--- config.mk ---
export PLATFORM = ihp-sg13g2
export DESIGN_NAME = i2s_pcm_mclk_flat
export DESIGN_NICKNAME = d
export VERILOG_FILES = /design/src/rtl/i2s_pcm_mclk_if.sv /design/src/rtl/i2s_pcm_mclk.sv /design/src/flat_wrapper.sv
export SDC_FILE = /design/constraint.sdc
export NUM_CORES = 1
export LEC_CHECK = 0
export BUFFER_PORTS_ARGS = -buffer_cell sg13g2_buf_2
export CAP_MARGIN = 20
export CORE_ASPECT_RATIO = 1.5
export CORE_UTILIZATION = 35
export DETAILED_ROUTE_END_ITERATION = 8
export PLACE_DENSITY = 0.51
export SYNTH_ARGS = -nofsm -noshare
export SYNTH_HDL_FRONTEND = slang
export SYNTH_SLANG_ARGS = --single-unit
--- constraint.sdc ---
create_clock -name MCLK_I -period 1.2 [get_ports MCLK_I]
set_input_delay 0.12 -clock MCLK_I [delete_from_list [all_inputs] [get_ports MCLK_I]]
set_output_delay 0.12 -clock MCLK_I [all_outputs]
set_load 0.01 [all_outputs]
--- src/rtl/i2s_pcm_mclk_if.sv ---
// I2S receiver bus: serial inputs from the transmitter side and the
// parallel PCM frame outputs of the deserializer.
interface i2s_pcm_mclk_if #(
   parameter int DATA_WIDTH = 32
);
   logic                         BCLK_I;
   logic                         LRCK_I;
   logic                         DATA_I;
   logic signed [DATA_WIDTH-1:0] PCML_O;
   logic signed [DATA_WIDTH-1:0] PCMR_O;
   logic                         VALID_O;
   logic                         SLOT_ERR_O;

   modport master (
      output BCLK_I, LRCK_I, DATA_I,
      input  PCML_O, PCMR_O, VALID_O, SLOT_ERR_O
   );

   modport slave (
      input  BCLK_I, LRCK_I, DATA_I,
      output PCML_O, PCMR_O, VALID_O, SLOT_ERR_O
   );
endinterface

--- src/rtl/i2s_pcm_mclk.sv ---
// I2S receiver: oversamples BCLK/LRCK/DATA on MCLK and rebuilds
// signed left/right PCM words, flagging slots shorter than the word.
module i2s_pcm_mclk #(
   parameter int DATA_WIDTH  = 32,
   parameter int SYNC_STAGES = 2,
   parameter int CNT_WIDTH   = 6
) (
   input logic           MCLK_I,
   input logic           ARESETN_I,
   i2s_pcm_mclk_if.slave i2s
);

   typedef enum logic [1:0] {
      S_IDLE,
      S_WAIT_L,
      S_HAVE_L
   } state_t;

   localparam logic [CNT_WIDTH-1:0] SHORT_LIM = CNT_WIDTH'(DATA_WIDTH - 1);
   localparam logic [CNT_WIDTH-1:0] CNT_MAX   = '1;

   logic [SYNC_STAGES-1:0] bclk_sync;
   logic [SYNC_STAGES-1:0] lrck_sync;
   logic [SYNC_STAGES-1:0] data_sync;
   logic                   bclk_s;
   logic                   lrck_s;
   logic                   data_s;
   logic                   bclk_d;
   logic                   rise;
   logic                   rise_q;
   logic                   lrck_q;
   logic                   data_q;
   logic                   lrck_last;
   logic [CNT_WIDTH-1:0]   bit_cnt;
   logic [DATA_WIDTH-1:0]  sh;
   logic [DATA_WIDTH-1:0]  word_in;
   logic [DATA_WIDTH-1:0]  left_hold;
   logic [DATA_WIDTH-1:0]  right_hold;
   logic                   lerr;
   logic                   rerr;
   logic                   slot_end;
   logic                   slot_short;
   logic                   left_load;
   logic                   frame_go;
   logic                   frame_q;
   state_t                 state;
   state_t                 state_nx;

   assign bclk_s = bclk_sync[SYNC_STAGES-1];
   assign lrck_s = lrck_sync[SYNC_STAGES-1];
   assign data_s = data_sync[SYNC_STAGES-1];
   assign rise   = bclk_s & ~bclk_d;

   // bring the asynchronous serial lines into the MCLK domain
   always_ff @(posedge MCLK_I or negedge ARESETN_I) begin
      if (!ARESETN_I) begin
         bclk_sync <= '0;
         lrck_sync <= '0;
         data_sync <= '0;
         bclk_d    <= 1'b0;
      end else begin
         bclk_sync <= {bclk_sync[SYNC_STAGES-2:0], i2s.BCLK_I};
         lrck_sync <= {lrck_sync[SYNC_STAGES-2:0], i2s.LRCK_I};
         data_sync <= {data_sync[SYNC_STAGES-2:0], i2s.DATA_I};
         bclk_d    <= bclk_s;
      end
   end

   // register each BCLK rise together with the LRCK/DATA seen at it
   always_ff @(posedge MCLK_I or negedge ARESETN_I) begin
      if (!ARESETN_I) begin
         rise_q <= 1'b0;
         lrck_q <= 1'b0;
         data_q <= 1'b0;
      end else begin
         rise_q <= rise;
         if (rise) begin
            lrck_q <= lrck_s;
            data_q <= data_s;
         end
      end
   end

   assign slot_end   = rise_q & (lrck_q != lrck_last);
   assign slot_short = bit_cnt < SHORT_LIM;

   // drop the incoming bit at its MSB-first position; bits past the word are ignored
   always_comb begin
      word_in = sh;
      for (int i = 0; i < DATA_WIDTH; i++) begin
         if (bit_cnt == CNT_WIDTH'(DATA_WIDTH - 1 - i)) begin
            word_in[i] = sh[i] | data_q;
         end
      end
   end

   // per-slot bit counter and deserializer, restarted at every slot end
   always_ff @(posedge MCLK_I or negedge ARESETN_I) begin
      if (!ARESETN_I) begin
         lrck_last <= 1'b0;
         bit_cnt   <= '0;
         sh        <= '0;
      end else if (rise_q) begin
         lrck_last <= lrck_q;
         if (slot_end) begin
            bit_cnt <= '0;
            sh      <= '0;
         end else begin
            sh <= word_in;
            if (bit_cnt != CNT_MAX) bit_cnt <= bit_cnt + 1'b1;
         end
      end
   end

   // framing state register
   always_ff @(posedge MCLK_I or negedge ARESETN_I) begin
      if (!ARESETN_I) state <= S_IDLE;
      else            state <= state_nx;
   end

   // framing next state: arm on first LRCK change, then pair left with right
   always_comb begin
      state_nx = state;
      if (slot_end) begin
         unique case (state)
            S_IDLE:   state_nx = S_WAIT_L;
            S_WAIT_L: if (lrck_q) state_nx = S_HAVE_L;
            S_HAVE_L: if (!lrck_q) state_nx = S_WAIT_L;
            default:  state_nx = S_IDLE;
         endcase
      end
   end

   // framing outputs: latch a finished left word or launch a full frame
   always_comb begin
      left_load = 1'b0;
      frame_go  = 1'b0;
      if (slot_end && state != S_IDLE) begin
         left_load = lrck_q;
         frame_go  = !lrck_q && state == S_HAVE_L;
      end
   end

   // hold completed words and their short-slot flags
   always_ff @(posedge MCLK_I or negedge ARESETN_I) begin
      if (!ARESETN_I) begin
         left_hold  <= '0;
         right_hold <= '0;
         lerr       <= 1'b0;
         rerr       <= 1'b0;
         frame_q    <= 1'b0;
      end else begin
         frame_q <= frame_go;
         if (left_load) begin
            left_hold <= word_in;
            lerr      <= slot_short;
         end
         if (frame_go) begin
            right_hold <= word_in;
            rerr       <= slot_short;
         end
      end
   end

   // present a finished frame for one MCLK and keep the words afterwards
   always_ff @(posedge MCLK_I or negedge ARESETN_I) begin
      if (!ARESETN_I) begin
         i2s.PCML_O     <= '0;
         i2s.PCMR_O     <= '0;
         i2s.VALID_O    <= 1'b0;
         i2s.SLOT_ERR_O <= 1'b0;
      end else begin
         i2s.VALID_O    <= frame_q;
         i2s.SLOT_ERR_O <= frame_q & (lerr | rerr);
         if (frame_q) begin
            i2s.PCML_O <= $signed(left_hold);
            i2s.PCMR_O <= $signed(right_hold);
         end
      end
   end

endmodule

--- src/flat_wrapper.sv ---
// flat-port wrapper written by rule: the top's interface ports become plain ports
module i2s_pcm_mclk_flat 
#(
   parameter int DATA_WIDTH  = 32,
   parameter int SYNC_STAGES = 2,
   parameter int CNT_WIDTH   = 6
)
  (MCLK_I, ARESETN_I, i2s_BCLK_I, i2s_LRCK_I, i2s_DATA_I, i2s_PCML_O, i2s_PCMR_O, i2s_VALID_O, i2s_SLOT_ERR_O);
  i2s_pcm_mclk_if #(.DATA_WIDTH(DATA_WIDTH)) i2s_i ();
  input logic MCLK_I;
  input logic ARESETN_I;
  input wire logic [$bits(i2s_i.BCLK_I)-1:0] i2s_BCLK_I;
  input wire logic [$bits(i2s_i.LRCK_I)-1:0] i2s_LRCK_I;
  input wire logic [$bits(i2s_i.DATA_I)-1:0] i2s_DATA_I;
  output wire logic [$bits(i2s_i.PCML_O)-1:0] i2s_PCML_O;
  output wire logic [$bits(i2s_i.PCMR_O)-1:0] i2s_PCMR_O;
  output wire logic [$bits(i2s_i.VALID_O)-1:0] i2s_VALID_O;
  output wire logic [$bits(i2s_i.SLOT_ERR_O)-1:0] i2s_SLOT_ERR_O;
  assign i2s_i.BCLK_I = i2s_BCLK_I;
  assign i2s_i.LRCK_I = i2s_LRCK_I;
  assign i2s_i.DATA_I = i2s_DATA_I;
  assign i2s_PCML_O = i2s_i.PCML_O;
  assign i2s_PCMR_O = i2s_i.PCMR_O;
  assign i2s_VALID_O = i2s_i.VALID_O;
  assign i2s_SLOT_ERR_O = i2s_i.SLOT_ERR_O;
  i2s_pcm_mclk #(.DATA_WIDTH(DATA_WIDTH), .SYNC_STAGES(SYNC_STAGES), .CNT_WIDTH(CNT_WIDTH)) u_core (.MCLK_I(MCLK_I), .ARESETN_I(ARESETN_I), .i2s(i2s_i));
endmodule
--- ihp-sg13g2_excerpts/config.mk ---
# Excerpt of ihp-sg13g2/config.mk
# A value set with ?= is a default, which the design's own settings replace.
export DONT_USE_CELLS += \
sg13g2_lgcp_1 \
sg13g2_sighold \
sg13g2_slgcp_1 \
sg13g2_dfrbp_2
export MIN_ROUTING_LAYER    ?= Metal2
export MAX_ROUTING_LAYER    ?= Metal5
--- ihp-sg13g2_excerpts/tech.lef ---
# Excerpt of ihp-sg13g2/lef/sg13g2_tech.lef
LAYER Metal1
  TYPE ROUTING ;
  DIRECTION HORIZONTAL ;
  PITCH 0.42 ;
  WIDTH 0.16 ;
END Metal1
LAYER Metal2
  TYPE ROUTING ;
  DIRECTION VERTICAL ;
  PITCH 0.48 ;
  WIDTH 0.20 ;
END Metal2
LAYER Metal3
  TYPE ROUTING ;
  DIRECTION HORIZONTAL ;
  PITCH 0.42 ;
  WIDTH 0.20 ;
END Metal3
LAYER Metal4
  TYPE ROUTING ;
  DIRECTION VERTICAL ;
  PITCH 0.48 ;
  WIDTH 0.20 ;
END Metal4
LAYER Metal5
  TYPE ROUTING ;
  DIRECTION HORIZONTAL ;
  PITCH 0.42 ;
  WIDTH 0.20 ;
END Metal5
# Excerpt of ihp-sg13g2/lef/sg13g2_stdcell.lef
SITE CoreSite
  CLASS CORE ;
  SIZE 0.48 BY 3.78 ;
END CoreSite
--- ihp-sg13g2_excerpts/setRC.tcl ---
# Excerpt of ihp-sg13g2/setRC.tcl
# kohm/um and pF/um, for estimates until the routed wires are extracted.
set_layer_rc -layer Metal2 -resistance 2.53519E-03 -capacitance 1.69121E-04
set_layer_rc -layer Metal3 -resistance 1.54329E-03 -capacitance 1.82832E-04
set_layer_rc -layer Metal4 -resistance 6.31424E-04 -capacitance 1.66454E-04
set_layer_rc -layer Metal5 -resistance 6.84051E-04 -capacitance 8.57431E-05
set_wire_rc -signal -resistance 2.07259E-03 -capacitance 1.73072E-04
set_wire_rc -clock -resistance 2.48603E-03 -capacitance 1.44812E-04
--- ihp-sg13g2_excerpts/cells.lib ---
/* An excerpt, not the whole library; the values are those that the flow read. Cells: for some kinds
   of gate, the type with the most total area after synthesis (run 1). Some cells of the worst setup
   path after layout (run 1) are included. Delay tables are given for some arcs of that path, cut to
   the rows and columns near its slews and loads. Of an arc's conditions, only those that set its
   delay on the path are kept. Other cells, attributes and tables are omitted. */
/* ihp-sg13g2/lib/sg13g2_stdcell_typ_1p20V_25C.lib */
library (sg13g2_stdcell_typ_1p20V_25C) {
  delay_model : table_lookup;
  capacitive_load_unit (1,pf);
  leakage_power_unit : "1pW";
  time_unit : "1ns";
  voltage_unit : "1V";
  input_threshold_pct_fall : 50;
  input_threshold_pct_rise : 50;
  nom_temperature : 25;
  nom_voltage : 1.2;
  output_threshold_pct_fall : 50;
  output_threshold_pct_rise : 50;
  slew_lower_threshold_pct_fall : 20;
  slew_lower_threshold_pct_rise : 20;
  slew_upper_threshold_pct_fall : 80;
  slew_upper_threshold_pct_rise : 80;
  operating_conditions (sg13g2_stdcell_typ_1p20V_25C) {
    process : 1;
    temperature : 25;
    voltage : 1.2;
  }
  lu_table_template (TIMING_DELAY_7x7ds1) {
    variable_1 : input_net_transition;
    variable_2 : total_output_net_capacitance;
  }
  cell (sg13g2_a22oi_1) {
    area : 10.8486;
    pin (Y) {
      direction : "output";
      function : "!((A1*A2)+(B1*B2))";
      timing () {
        related_pin : "B1";
        timing_sense : negative_unate;
        timing_type : combinational;
        when : "(A1 * !A2)";
        cell_rise (TIMING_DELAY_7x7ds1) {
          index_1 ("0.0966, 0.174, 0.3294");
          index_2 ("0.001, 0.0234");
          values ( \
            "0.0875936, 0.225227", \
            "0.108453, 0.259634", \
            "0.1374, 0.321113" \
          );
        }
      }
    }
    pin (A1) {
      direction : "input";
      capacitance : 0.00310361;
      rise_capacitance : 0.00308057;
      fall_capacitance : 0.00312665;
    }
    pin (A2) {
      direction : "input";
      capacitance : 0.00309569;
      rise_capacitance : 0.00314706;
      fall_capacitance : 0.00304433;
    }
    pin (B1) {
      direction : "input";
      capacitance : 0.00303787;
      rise_capacitance : 0.00317505;
      fall_capacitance : 0.0029007;
    }
    pin (B2) {
      direction : "input";
      capacitance : 0.00301539;
      rise_capacitance : 0.00307879;
      fall_capacitance : 0.002952;
    }
  }
  cell (sg13g2_buf_1) {
    area : 7.2576;
    pin (X) {
      direction : "output";
      function : "A";
      timing () {
        related_pin : "A";
        timing_sense : positive_unate;
        timing_type : combinational;
        cell_rise (TIMING_DELAY_7x7ds1) {
          index_1 ("0.174, 0.3294");
          index_2 ("0.001, 0.0234");
          values ( \
            "0.103788, 0.170779", \
            "0.132908, 0.202704" \
          );
        }
      }
    }
    pin (A) {
      direction : "input";
      capacitance : 0.00226339;
      rise_capacitance : 0.00229273;
      fall_capacitance : 0.00223405;
    }
  }
  cell (sg13g2_dfrbpq_1) {
    area : 48.9888;
    cell_leakage_power : 510.516;
    pin (Q) {
      direction : "output";
      function : "IQ";
      timing () {
        related_pin : "CLK";
        timing_sense : non_unate;
        timing_type : rising_edge;
        cell_rise (TIMING_DELAY_7x7ds1) {
          index_1 ("0.0186, 0.0966, 0.174");
          index_2 ("0.0234, 0.039, 0.0648");
          values ( \
            "0.221556, 0.264872, 0.336742", \
            "0.259702, 0.303134, 0.374646", \
            "0.28525, 0.328671, 0.400172" \
          );
        }
      }
    }
    pin (CLK) {
      direction : "input";
      capacitance : 0.00276968;
      rise_capacitance : 0.00296935;
      fall_capacitance : 0.00253673;
    }
    pin (D) {
      direction : "input";
      capacitance : 0.00141962;
      rise_capacitance : 0.00140953;
      fall_capacitance : 0.00142972;
    }
    pin (RESET_B) {
      direction : "input";
      capacitance : 0.00508666;
      rise_capacitance : 0.00509659;
      fall_capacitance : 0.00507838;
    }
    ff (IQ,IQN) {
      clear : "RESET_B'";
      clocked_on : "CLK";
      next_state : "D";
    }
  }
  cell (sg13g2_mux2_1) {
    area : 18.144;
    cell_leakage_power : 246.339;
    pin (X) {
      direction : "output";
      function : "(!S*A0)+(S*A1)";
    }
    pin (A0) {
      direction : "input";
      capacitance : 0.00278055;
      rise_capacitance : 0.00282301;
      fall_capacitance : 0.00273808;
    }
    pin (A1) {
      direction : "input";
      capacitance : 0.00288461;
      rise_capacitance : 0.0029269;
      fall_capacitance : 0.00284232;
    }
    pin (S) {
      direction : "input";
      capacitance : 0.00505031;
      rise_capacitance : 0.00509659;
      fall_capacitance : 0.00500403;
    }
  }
  cell (sg13g2_nand4_1) {
    area : 10.8864;
    cell_leakage_power : 91.5718;
    pin (Y) {
      direction : "output";
      function : "!(A*B*C*D)";
      timing () {
        related_pin : "D";
        timing_sense : negative_unate;
        timing_type : combinational;
        cell_fall (TIMING_DELAY_7x7ds1) {
          index_1 ("0.0186, 0.0966");
          index_2 ("0.001, 0.0234");
          values ( \
            "0.0829563, 0.26089", \
            "0.108794, 0.289985" \
          );
        }
      }
    }
    pin (A) {
      direction : "input";
      capacitance : 0.00287103;
      rise_capacitance : 0.00290247;
      fall_capacitance : 0.00283958;
    }
    pin (B) {
      direction : "input";
      capacitance : 0.00301034;
      rise_capacitance : 0.00310698;
      fall_capacitance : 0.00291369;
    }
    pin (C) {
      direction : "input";
      capacitance : 0.00302907;
      rise_capacitance : 0.00313842;
      fall_capacitance : 0.00291972;
    }
    pin (D) {
      direction : "input";
      capacitance : 0.00299934;
      rise_capacitance : 0.00312127;
      fall_capacitance : 0.00287742;
    }
  }
  cell (sg13g2_nor2b_2) {
    area : 12.7008;
    pin (Y) {
      direction : "output";
      function : "!(A+!B_N)";
      timing () {
        related_pin : "B_N";
        timing_sense : positive_unate;
        timing_type : combinational;
        cell_rise (TIMING_DELAY_7x7ds1) {
          index_1 ("0.0966, 0.174");
          index_2 ("0.001, 0.0468, 0.078, 0.1296");
          values ( \
            "0.116584, 0.252127, 0.34221, 0.490906", \
            "0.14183, 0.278166, 0.368214, 0.51686" \
          );
        }
      }
    }
    pin (A) {
      direction : "input";
      capacitance : 0.00567165;
      rise_capacitance : 0.00582798;
      fall_capacitance : 0.00551533;
    }
    pin (B_N) {
      direction : "input";
      capacitance : 0.00268047;
      rise_capacitance : 0.00272502;
      fall_capacitance : 0.00263592;
    }
  }
}
* Word level (Yosys, flattened, before mapping)
Cells that the tools add are included.
** Storage, ports and cells
- Input port bits :: 5
- Bits in read-only memories :: 0
- Bits in registers :: 184
- Output and inout port bits :: 66
- Bits in writable memories :: 0
- Memories kept :: 0
- Logic and storage cells :: 145
- Bits in latches :: 0
** Operators by class
- Reductions and logical operators :: 9
- Magnitude comparators :: 1
- Divide/modulo/power cells :: 0
- Multipliers :: 0
- Shift-type cells :: 0
- Mux-type cells :: 40
- Eq/ne operators :: 37
- Add/sub/neg operators :: 1
- Bitwise logic cells :: 37
** Operators by type and width (count)
- $eq 6x5->1 const B :: 16
- $eq 6x4->1 const B :: 8
- $mux 1 :: 34
- $or 1x1->1 :: 33
- $mux 32 :: 1
- $eq 6x3->1 const B :: 4
- $eq 6x2->1 const B :: 2
- $mux 6 :: 2
- $add 6x1->6 const B :: 1
- $eq 6x1->1 const B :: 1
- $logic_not 6->1 :: 1
- $lt 6x5->1 const B :: 1
- $ne 6x6->1 const B :: 1
- $pmux 2 s3 :: 1
- $mux 2 :: 2
- $reduce_bool 2->1 :: 2
- $and 1x1->1 :: 3
- $reduce_and 3->1 :: 1
- $eq 2x1->1 const B :: 1
- $eq 2x2->1 const B :: 1
- $logic_and 1x1->1 :: 2
- $logic_not 2->1 :: 1
- $ne 2x1->1 const B :: 1
- $ne 2x2->1 const B :: 1
- 4 further kinds :: 4

* Depth between registers and ports, before layout
Gate-level depths: netlist (run 1).
- Depth in word-level cells :: 4
- Mapped depth :: 7
- Gate-level depth less buffers :: 4

* Worst setup path after synthesis (run 1)
No wires, ideal clock.
- Path type :: register to register
- From :: register u_core.lrck_q
- To :: register u_core.rerr
- Arrival :: 0.793 ns
- Cell stages (with the launch flop) :: 8
- Setup time :: 0.122 ns
- Slack :: 0.285 ns
- Required time :: 1.078 ns
- Cell sequence :: dfrbpq_1 > buf_8 > nand2b_1 > buf_2 > or3_1 > buf_4 > inv_4 > mux2_1
** Between the ends
- Word-level cells in the longest chain between the ends :: 4
- Elaborated cells on any way between the ends :: 6
- Those cells by class :: eq/ne (1); mux (1); bitwise (1); reduce/logical (3)
** Ends and longest elaborated chain
- from (decl) :: line i2s_pcm_mclk.sv:31 : logic lrck_q;
- from (signal assigned) :: line i2s_pcm_mclk.sv:78 : lrck_q <= lrck_s;
- $ne 1x1->1 :: line i2s_pcm_mclk.sv:84 : assign slot_end = rise_q & (lrck_q != lrck_last);
- $and 1x1->1 :: line i2s_pcm_mclk.sv:84
- $logic_and 1x1->1 :: line i2s_pcm_mclk.sv:138 : if (slot_end && state != S_IDLE) begin
- $mux 1 * :: line i2s_pcm_mclk.sv:138
- named net u_core.frame_go :: line i2s_pcm_mclk.sv:44 : logic frame_go;
- to (signal assigned) :: line i2s_pcm_mclk.sv:160 : rerr <= slot_short;
- to (decl) :: line i2s_pcm_mclk.sv:40 : logic rerr;
The timed path passes the listed nets; every way through them passes the cells marked *.
A chain may end at the register's enable or synchronous reset.

* Worst setup path after layout (run 1)
- From :: register u_core.bit_cnt[1]
- To :: register u_core.right_hold[17]
** Between the ends
- Word-level cells in the longest chain between the ends :: 2
** Ends and longest elaborated chain
- from (decl) :: line i2s_pcm_mclk.sv:34 : logic [CNT_WIDTH-1:0] bit_cnt;
- from (signal assigned) :: line i2s_pcm_mclk.sv:110 : if (bit_cnt != CNT_MAX) bit_cnt <= bit_cnt + 1'b1;
- $eq 6x4->1 :: line i2s_pcm_mclk.sv:91 : if (bit_cnt == CNT_WIDTH'(DATA_WIDTH - 1 - i)) begin
- $mux 1 :: line i2s_pcm_mclk.sv:91
- to (signal assigned) :: line i2s_pcm_mclk.sv:159 : right_hold <= word_in;
- to (decl) :: line i2s_pcm_mclk.sv:38 : logic [DATA_WIDTH-1:0] right_hold;
No other way between the ends.

* The excerpt's cells in the synthesized netlist (run 1)
** Cells by type
- dfrbpq_1 :: count 184, total area 9013.9 µm²
- mux2_1 :: count 71, total area 1288.2 µm²
- nand4_1 :: count 63, total area 685.8 µm²
- a22oi_1 :: count 61, total area 661.8 µm²
- buf_1 :: count 13, total area 94.3 µm²
- nor2b_2 :: count 4, total area 50.8 µm²
- types not in the excerpt (25) :: count 315, total area 3122.6 µm²
- all cells :: count 711, total area 14917.5 µm²

* Slew, load and delay along the final worst setup path (run 1)
Loads are pin plus wire capacitance. Wire resistance can move a delay away from a plain table lookup.
** Start of the path
- Path type :: register to register
- Clock arrival at the launching flip-flop :: 0.3719 ns
** Arcs
- dfrbpq_1 :: pins CLK to Q, edges rise to rise, wire delay to the input 0.0000 ns, input transition 0.0305 ns, fanout 5, output load 0.0240 pF, cell delay 0.2288 ns, arrival at the output 0.6008 ns
- nor2b_2 :: pins B_N to Y, edges rise to rise, wire delay to the input 0.0003 ns, input transition 0.1033 ns, fanout 8, output load 0.0560 pF, cell delay 0.2804 ns, arrival at the output 0.8814 ns
- buf_1 :: pins A to X, edges rise to rise, wire delay to the input 0.0011 ns, input transition 0.2419 ns, fanout 3, output load 0.0114 pF, cell delay 0.1481 ns, arrival at the output 1.0306 ns
- nand4_1 :: pins D to Y, edges rise to fall, wire delay to the input 0.0000 ns, input transition 0.0599 ns, fanout 2, output load 0.0139 pF, cell delay 0.1996 ns, arrival at the output 1.2303 ns
- a22oi_1 :: pins B1 to Y, edges fall to rise, wire delay to the input 0.0003 ns, input transition 0.1836 ns, fanout 1, output load 0.0057 pF, cell delay 0.1424 ns, arrival at the output 1.3730 ns
** At the end point
- Arrival :: 1.3731 ns
- Required time :: 1.4361 ns
- Slack :: 0.0630 ns

==> impl_metrics.env, run 1 <==
export IMPL_status="complete, but fails checks"
export IMPL_violations="fanout limit"
export IMPL_syn_instance_count=711
export IMPL_numCtsBuffers=49
export IMPL_hold_path_class="register to register"
export IMPL_worstSetupPathType="register to register"
export IMPL_finalSetupViolCount=0
export IMPL_grt_pass1_vias=6329
export IMPL_synth_area_sq_um=14920
export IMPL_route_layer_metal2_wl_mm=14.56
export IMPL_power_density_nw_per_um2=1179
export IMPL_fin_area_sq_um=17380
export IMPL_endpoint_kind="register"
export IMPL_r2r_end="u_core.right_hold[17]$_DFFE_PN0P_"
export IMPL_placed_cells=842
export IMPL_synth_yosys_seq_area_share_pct=60.43
export IMPL_ir_drop_uv=29040
export IMPL_rows=66
export IMPL_grt_pass1_wl_mm=43.20
export IMPL_ys_flop_type="dfrbpq_1"
export IMPL_reg2regPathDepth=4
export IMPL_drv_fanout=1
export IMPL_r2r_slack_ns=0.06
export IMPL_grt_max_degree=17
export IMPL_yosysWarnings=1
export IMPL_r2r_start="u_core.bit_cnt[1]$_DFFE_PN0P_"
export IMPL_totalWireLength_mm=27.66
export IMPL_clk_latency_ns=0.38
export IMPL_yosys_cell_types_count=31
export IMPL_wl_per_cell_um=30.63
export IMPL_num_antenna_cells=0
export IMPL_synth_nets=716
export IMPL_port_buffers=70
export IMPL_h_tree_depth=5
export IMPL_fin_crit_ns=1.137
export IMPL_cts_root_buf="buf_8"
export IMPL_core_area_sq_um=41910
export IMPL_hpwlAfterDp_mm=20.67
export IMPL_crit_arrival_ns=1.37
export IMPL_vias=6071
export IMPL_instances_no_fill=903
export IMPL_ant_nets=0
export IMPL_die_w_um=203.6
export IMPL_switchingPower_mw=4.264
export IMPL_synth_area_leader_cell="dfrbpq_1"
export IMPL_viasPerCell=6.723
export IMPL_cp_max_fo=8
export IMPL_timing_final_crit_share_pct=94.75
export IMPL_synth_top_area_share_pct=60.43
export IMPL_intPower_mw=16.23
export IMPL_critPathRequiredTime_ns=1.44
export IMPL_synthTopCellsByArea="dfrbpq_1 (60%), mux2_1 (8.6%), nand4_1 (4.6%)"
export IMPL_clkTransAtPathRegs_ns=0.03
export IMPL_dieArea_sq_um=58600
export IMPL_hp_start="u_core.data_sync[0]$_DFF_PN0_"
export IMPL_metal3_wirelength_mm=12.03
export IMPL_fin_skew_ns=0.009480
export IMPL_grt_total_usage_pct=6.492
export IMPL_cp_start_kind="register"
export IMPL_cts_setup_buffers=0
export IMPL_fmaxAchievable_ghz=0.8795
export IMPL_place_area_sq_um=15760
export IMPL_nNetsFinal=902
export IMPL_finalMaxSlewViolations=0
export IMPL_gp_congestion=0.4659
export IMPL_clkSinkCount=184
export IMPL_route_metal4_wl_mm=1.064
export IMPL_critical_path_startpoint="u_core.bit_cnt[1]$_DFFE_PN0P_"
export IMPL_ys_ff_latch=184
export IMPL_drive_above_1_share_pct=19.93
export IMPL_antenna_found_initial=0
export IMPL_tns_ns=0
export IMPL_start_util_pct=35.60
export IMPL_cts_tree="done"
export IMPL_final_common_cell="dfrbpq_1"
export IMPL_num_tap_cells=0
export IMPL_hold_viol_final=0
export IMPL_dr_pass1_iters=4
export IMPL_route_detailed_drc=0
export IMPL_power_frac_comb_pct=15.5
export IMPL_relSlewSlack_pct=90.35
export IMPL_die_h_um=287.9
export IMPL_worst_pin_slew_ns=0.2419
export IMPL_power_share_clock_pct=28.6
export IMPL_cap_viol_max_count=0
export IMPL_pwr_share_seq_pct=55.9
export IMPL_p_leak_nw=1639
export IMPL_rsz0062_at_grt="false"
export IMPL_area_growth_pct=16.49
export IMPL_cts_buffer_depth=3
export IMPL_boundaryPins=71
export IMPL_syn_area_per_cell_sq_um=20.98
export IMPL_grt_overflow_total=0
export IMPL_switching_share_pct=20.80
export IMPL_dr_first_iter_drc_count=303
export IMPL_endpoint="u_core.right_hold[17]$_DFFE_PN0P_"
export IMPL_layout_common_cells="dfrbpq_1 (184), inv_1 (107), buf_2 (101)"
[worst max-delay path, stage by stage (launching register included)]
cell	delay (ns)
dfrbpq_1	0.23
nor2b_2	0.28
buf_1	0.15
nand4_1	0.20
a22oi_1	0.14
[per-layer routing]
layer | up-vias | global-route usage, % | share of wire (%)
Metal3 | 159 | 9.876 | 43
Metal1 | 3081 | - | -
Metal2 | 2831 | 16.61 | 53
Metal4 | 0 | 0.3163 | 3.8
Metal5 | - | 0 | 0
[synth_stat cells (3+ instances only)]
library cell and number:
buf_4 15, buf_2 24, buf_1 13, mux2_1 71, and2_1 6, nand2_1 4, a221oi_1 3, nor2b_1 5
a21oi_1 40, buf_8 26, a22oi_1 61, dfrbpq_1 184, o21ai_1 8, nor2_2 3, nor2b_2 4, nor4_1 60
nor3_1 4, nand4_1 63, inv_1 99
[final cells by class]
type                    instances  area, sq um
flip-flops and latches        184         9014
multi-input cells             349         4213
inverters                     100        549.8
clock buffers                  49         1504
fillers                      2547        24530
repair buffers                213         2056
clock inverters                 8        43.55
[stage by stage]
step	util [%]	setup slack, ns	hold WS (ns)	total power [mW]
2_1_floorplan	-	0.2854	0.1522	13.57
3_3_place_gp	37.61	0.07144	0.1843	14.68
3_5_place_dp	37.61	0.02178	0.1862	14.73
4_1_cts	41.46	0.04634	0.1929	20.67
5_1_grt	41.47	0.002486	0.1771	21.42
6_report	41.47	0.06297	0.1922	20.49
[cells by family (layout without fill, tap and decap cells)]
| group | Yosys count | in the layout | share of synthesized area, % |
|---|---|---|---|
| XOR/XNOR | 1 | 1 | 0.09730 |
| multiplexers | 71 | 71 | 8.636 |
| AO/OA/AOI/OAI | 112 | 112 | 7.647 |
| flip-flops | 184 | 184 | 60.43 |
| buffers and inverters | 178 | 370 | 11.35 |
| AND/OR/NAND/NOR | 165 | 165 | 11.85 |
[power by group through the flow]
stage                     combinational, mW  clock, mW  sequential, mW
final                                  3.17       5.87            11.5
after global routing                   3.52       6.24            11.7
after CTS                              3.20       5.97            11.5
after detailed placement               3.16          0            11.6
after global placement                 3.14          0            11.5
after floorplan                        2.15          0            11.4
[how the worst min path moves through the flow]
stage,slack [ns],cells after the start,to
after floorplan,0.15,0,u_core.bclk_sync[0]$_DFF_PN0_
after detailed placement,0.19,0,u_core.lrck_sync[1]$_DFF_PN0_
after global placement,0.18,0,u_core.lrck_sync[1]$_DFF_PN0_
final,0.19,0,u_core.data_sync[1]$_DFF_PN0_
after global routing,0.18,2,u_core.lrck_sync[0]$_DFF_PN0_
after CTS,0.19,2,u_core.lrck_sync[0]$_DFF_PN0_
[repair_timing]
item | CTS | global route
hold endpoints to repair | 6 | 0
setup endpoints to repair | 0 | 6
hold buffers | 4 | 0
resized for setup | 0 | 2
[state kept, by name, indices dropped and copies added, names as in the netlist]
name and flops:
u_core.lrck_q 1, u_core.right_hold 32, u_core.state 2, u_core.lrck_sync 2, u_core.sh 32, u_core.bit_cnt 6
u_core.rise_q 1, u_core.frame_q 1, u_core.data_q 1, u_core.i2s.PCML_O 32, u_core.lrck_last 1, u_core.i2s.SLOT_ERR_O 1
u_core.left_hold 32, u_core.data_sync 2, u_core.i2s.VALID_O 1, u_core.bclk_d 1, u_core.lerr 1, u_core.i2s.PCMR_O 32
u_core.bclk_sync 2, u_core.rerr 1
Power figures use the tool's default switching activity.
==> run 2, diff against run 1 <==
--- a/config.mk
+++ b/config.mk
@@ -8,9 +8,10 @@
 export BUFFER_PORTS_ARGS = -buffer_cell sg13g2_buf_2
 export CAP_MARGIN = 20
 export CORE_ASPECT_RATIO = 1.5
-export CORE_UTILIZATION = 35
+export CORE_UTILIZATION = 59
 export DETAILED_ROUTE_END_ITERATION = 8
-export PLACE_DENSITY = 0.51
+export PLACE_DENSITY = 0.8
+export REMOVE_ABC_BUFFERS = 1
 export SYNTH_ARGS = -nofsm -noshare
 export SYNTH_HDL_FRONTEND = slang
 export SYNTH_SLANG_ARGS = --single-unit
==> impl_metrics.env, run 2 (same netlist as run 1, synthesis figures left out) <==
export IMPL_r2r_end="u_core.right_hold[29]$_DFFE_PN0P_"
export IMPL_rsz0062_at_grt="false"
export IMPL_cts_setup_buffers=0
export IMPL_dieArea_sq_um=37870
export IMPL_timing_final_crit_share_pct=93.63
export IMPL_route_detailed_drc=0
export IMPL_cap_viol_max_count=0
export IMPL_reg2regPathDepth=4
export IMPL_hold_viol_final=0
export IMPL_cts_tree="done"
export IMPL_layout_common_cells="dfrbpq_1 (184), inv_1 (107), buf_1 (101)"
export IMPL_cp_start_kind="register"
export IMPL_clkTransAtPathRegs_ns=0.03
export IMPL_boundaryPins=71
export IMPL_r2r_start="u_core.bit_cnt[1]$_DFFE_PN0P_"
export IMPL_status="complete, but fails checks"
export IMPL_fin_util_pct=69.53
export IMPL_cp_max_fo=8
export IMPL_drive_above_1_share_pct=18.90
export IMPL_critPathRequiredTime_ns=1.44
export IMPL_clkSinkCount=184
export IMPL_finalSetupViolCount=0
export IMPL_grt_pass1_wl_mm=42.29
export IMPL_crit_arrival_ns=1.37
export IMPL_cts_root_buf="buf_8"
export IMPL_hold_path_class="primary input to async pin"
export IMPL_grt_total_usage_pct=9.715
export IMPL_violations="fanout limit"
export IMPL_numCtsBuffers=49
export IMPL_rows=51
export IMPL_power_density_nw_per_um2=1181
export IMPL_grt_overflow_total=0
export IMPL_cts_buffer_depth=3
export IMPL_start_util_pct=59.94
export IMPL_port_buffers=70
export IMPL_num_antenna_cells=0
export IMPL_finalMaxSlewViolations=0
export IMPL_h_tree_depth=5
export IMPL_dr_first_iter_drc_count=464
export IMPL_nNetsFinal=904
export IMPL_final_common_cell="dfrbpq_1"
export IMPL_vias=6378
export IMPL_totalWireLength_mm=26.80
export IMPL_drv_fanout=1
export IMPL_ir_drop_uv=12770
export IMPL_fmaxAchievable_ghz=0.8901
export IMPL_viasPerCell=7.048
export IMPL_ant_nets=0
export IMPL_antenna_found_initial=0
export IMPL_area_growth_pct=16.00
export IMPL_worstSetupPathType="register to register"
export IMPL_worst_pin_slew_ns=0.2443
export IMPL_fillers=1022
export IMPL_relSlewSlack_pct=90.26
export IMPL_r2r_slack_ns=0.08
export IMPL_fin_skew_ns=0.02112
export IMPL_grt_pass1_vias=6238
export IMPL_fin_crit_ns=1.124
export IMPL_wl_per_cell_um=29.61
export IMPL_p_leak_nw=618.8
export IMPL_hpwlAfterDp_mm=19.62
export IMPL_die_h_um=229.8
export IMPL_tns_ns=0
export IMPL_dr_pass1_iters=5
export IMPL_core_area_sq_um=24890
export IMPL_grt_max_degree=17
export IMPL_die_w_um=164.8
export IMPL_gp_congestion=0.4794
export IMPL_clk_latency_ns=0.38
export IMPL_endpoint_kind="register"
export IMPL_num_tap_cells=0
[run 2: cell types whose count changed in the layout (fill, tap and decap cells not counted)]
cell / change
buf_16: +1
and3_1: -1
buf_2: -5
and3_2: +1
buf_1: +13
dlygate4sd3_1: -1
buf_8: -7
buf_4: +1
[run 2: how the worst max path moves through the flow]
stage / from / end / slack (ns) / cells past startpoint
2_1_floorplan: u_core.data_q$_DFFE_PN0P_ / u_core.left_hold[10]$_DFFE_PN0P_ / -0.72 / 3
3_3_place_gp: u_core.state[0]$_DFFE_PN0P_ / u_core.left_hold[11]$_DFFE_PN0P_ / 0.14 / 5
3_5_place_dp: u_core.state[0]$_DFFE_PN0P_ / u_core.left_hold[11]$_DFFE_PN0P_ / 0.11 / 5
4_1_cts: u_core.rise_q$_DFF_PN0_ / u_core.bit_cnt[5]$_DFFE_PN0P_ / 0.09 / 5
5_1_grt: u_core.lrck_last$_DFFE_PN0P_ / u_core.sh[14]$_DFFE_PN0P_ / 0.005 / 5
6_report: u_core.bit_cnt[1]$_DFFE_PN0P_ / u_core.right_hold[29]$_DFFE_PN0P_ / 0.08 / 4
[run 2: report_power, final]
part / total (mW) / switching (mW) / internal (mW)
combinational: 3.13 / 1.74 / 1.39
clock: 5.83 / 1.85 / 3.97
sequential: 11.5 / 0.696 / 10.8
total: 20.4 / 4.29 / 16.2
[run 2: critical path, stage by stage, from the launching register on]
cell and delay (ns):
dfrbpq_1 0.23, nor2b_2 0.25, buf_2 0.18, nand4_1 0.20, a22oi_1 0.13
[run 2: layout make-up]
| class | instances | area [sq um] | area share, % |
|---|---|---|---|
| Clock inverter | 8 | 43.55 | 0.2516 |
| Timing Repair Buffer | 215 | 1983 | 11.46 |
| Clock buffer | 49 | 1504 | 8.691 |
| Multi-Input combinational cell | 349 | 4213 | 24.34 |
| Inverter | 100 | 549.8 | 3.176 |
| Sequential cell | 184 | 9014 | 52.08 |
[run 2: repair_timing]
item,4_1_cts,5_1_grt
gates resized for setup,0,2
hold endpoints to repair,3,0
endpoints found under the setup margin,0,3
hold buffers,3,0
[run 2: per-stage QoR]
step                instances  hold slack, ns  power (mW)  cell area (sq um)  setup slack (ns)
finish                    905         0.05031       20.44              17310           0.07647
global route              905        0.004535       21.19              17310          0.004942
CTS                       905         0.02811       20.50              17310           0.08792
detailed placement        845          0.1881       14.61              15710            0.1095
global placement          845          0.1838       14.43              15710            0.1437
floorplan                 633          0.1522       12.97              13780           -0.7240
[run 2: layer usage]
metal   vias up  global-route usage, %  wire (um)
Metal3      362                  12.98      10380
Metal2     2943                  26.68      14270
Metal1     3067                      -          -
Metal4        6                 0.6782       2089
Metal5        -                      0         48
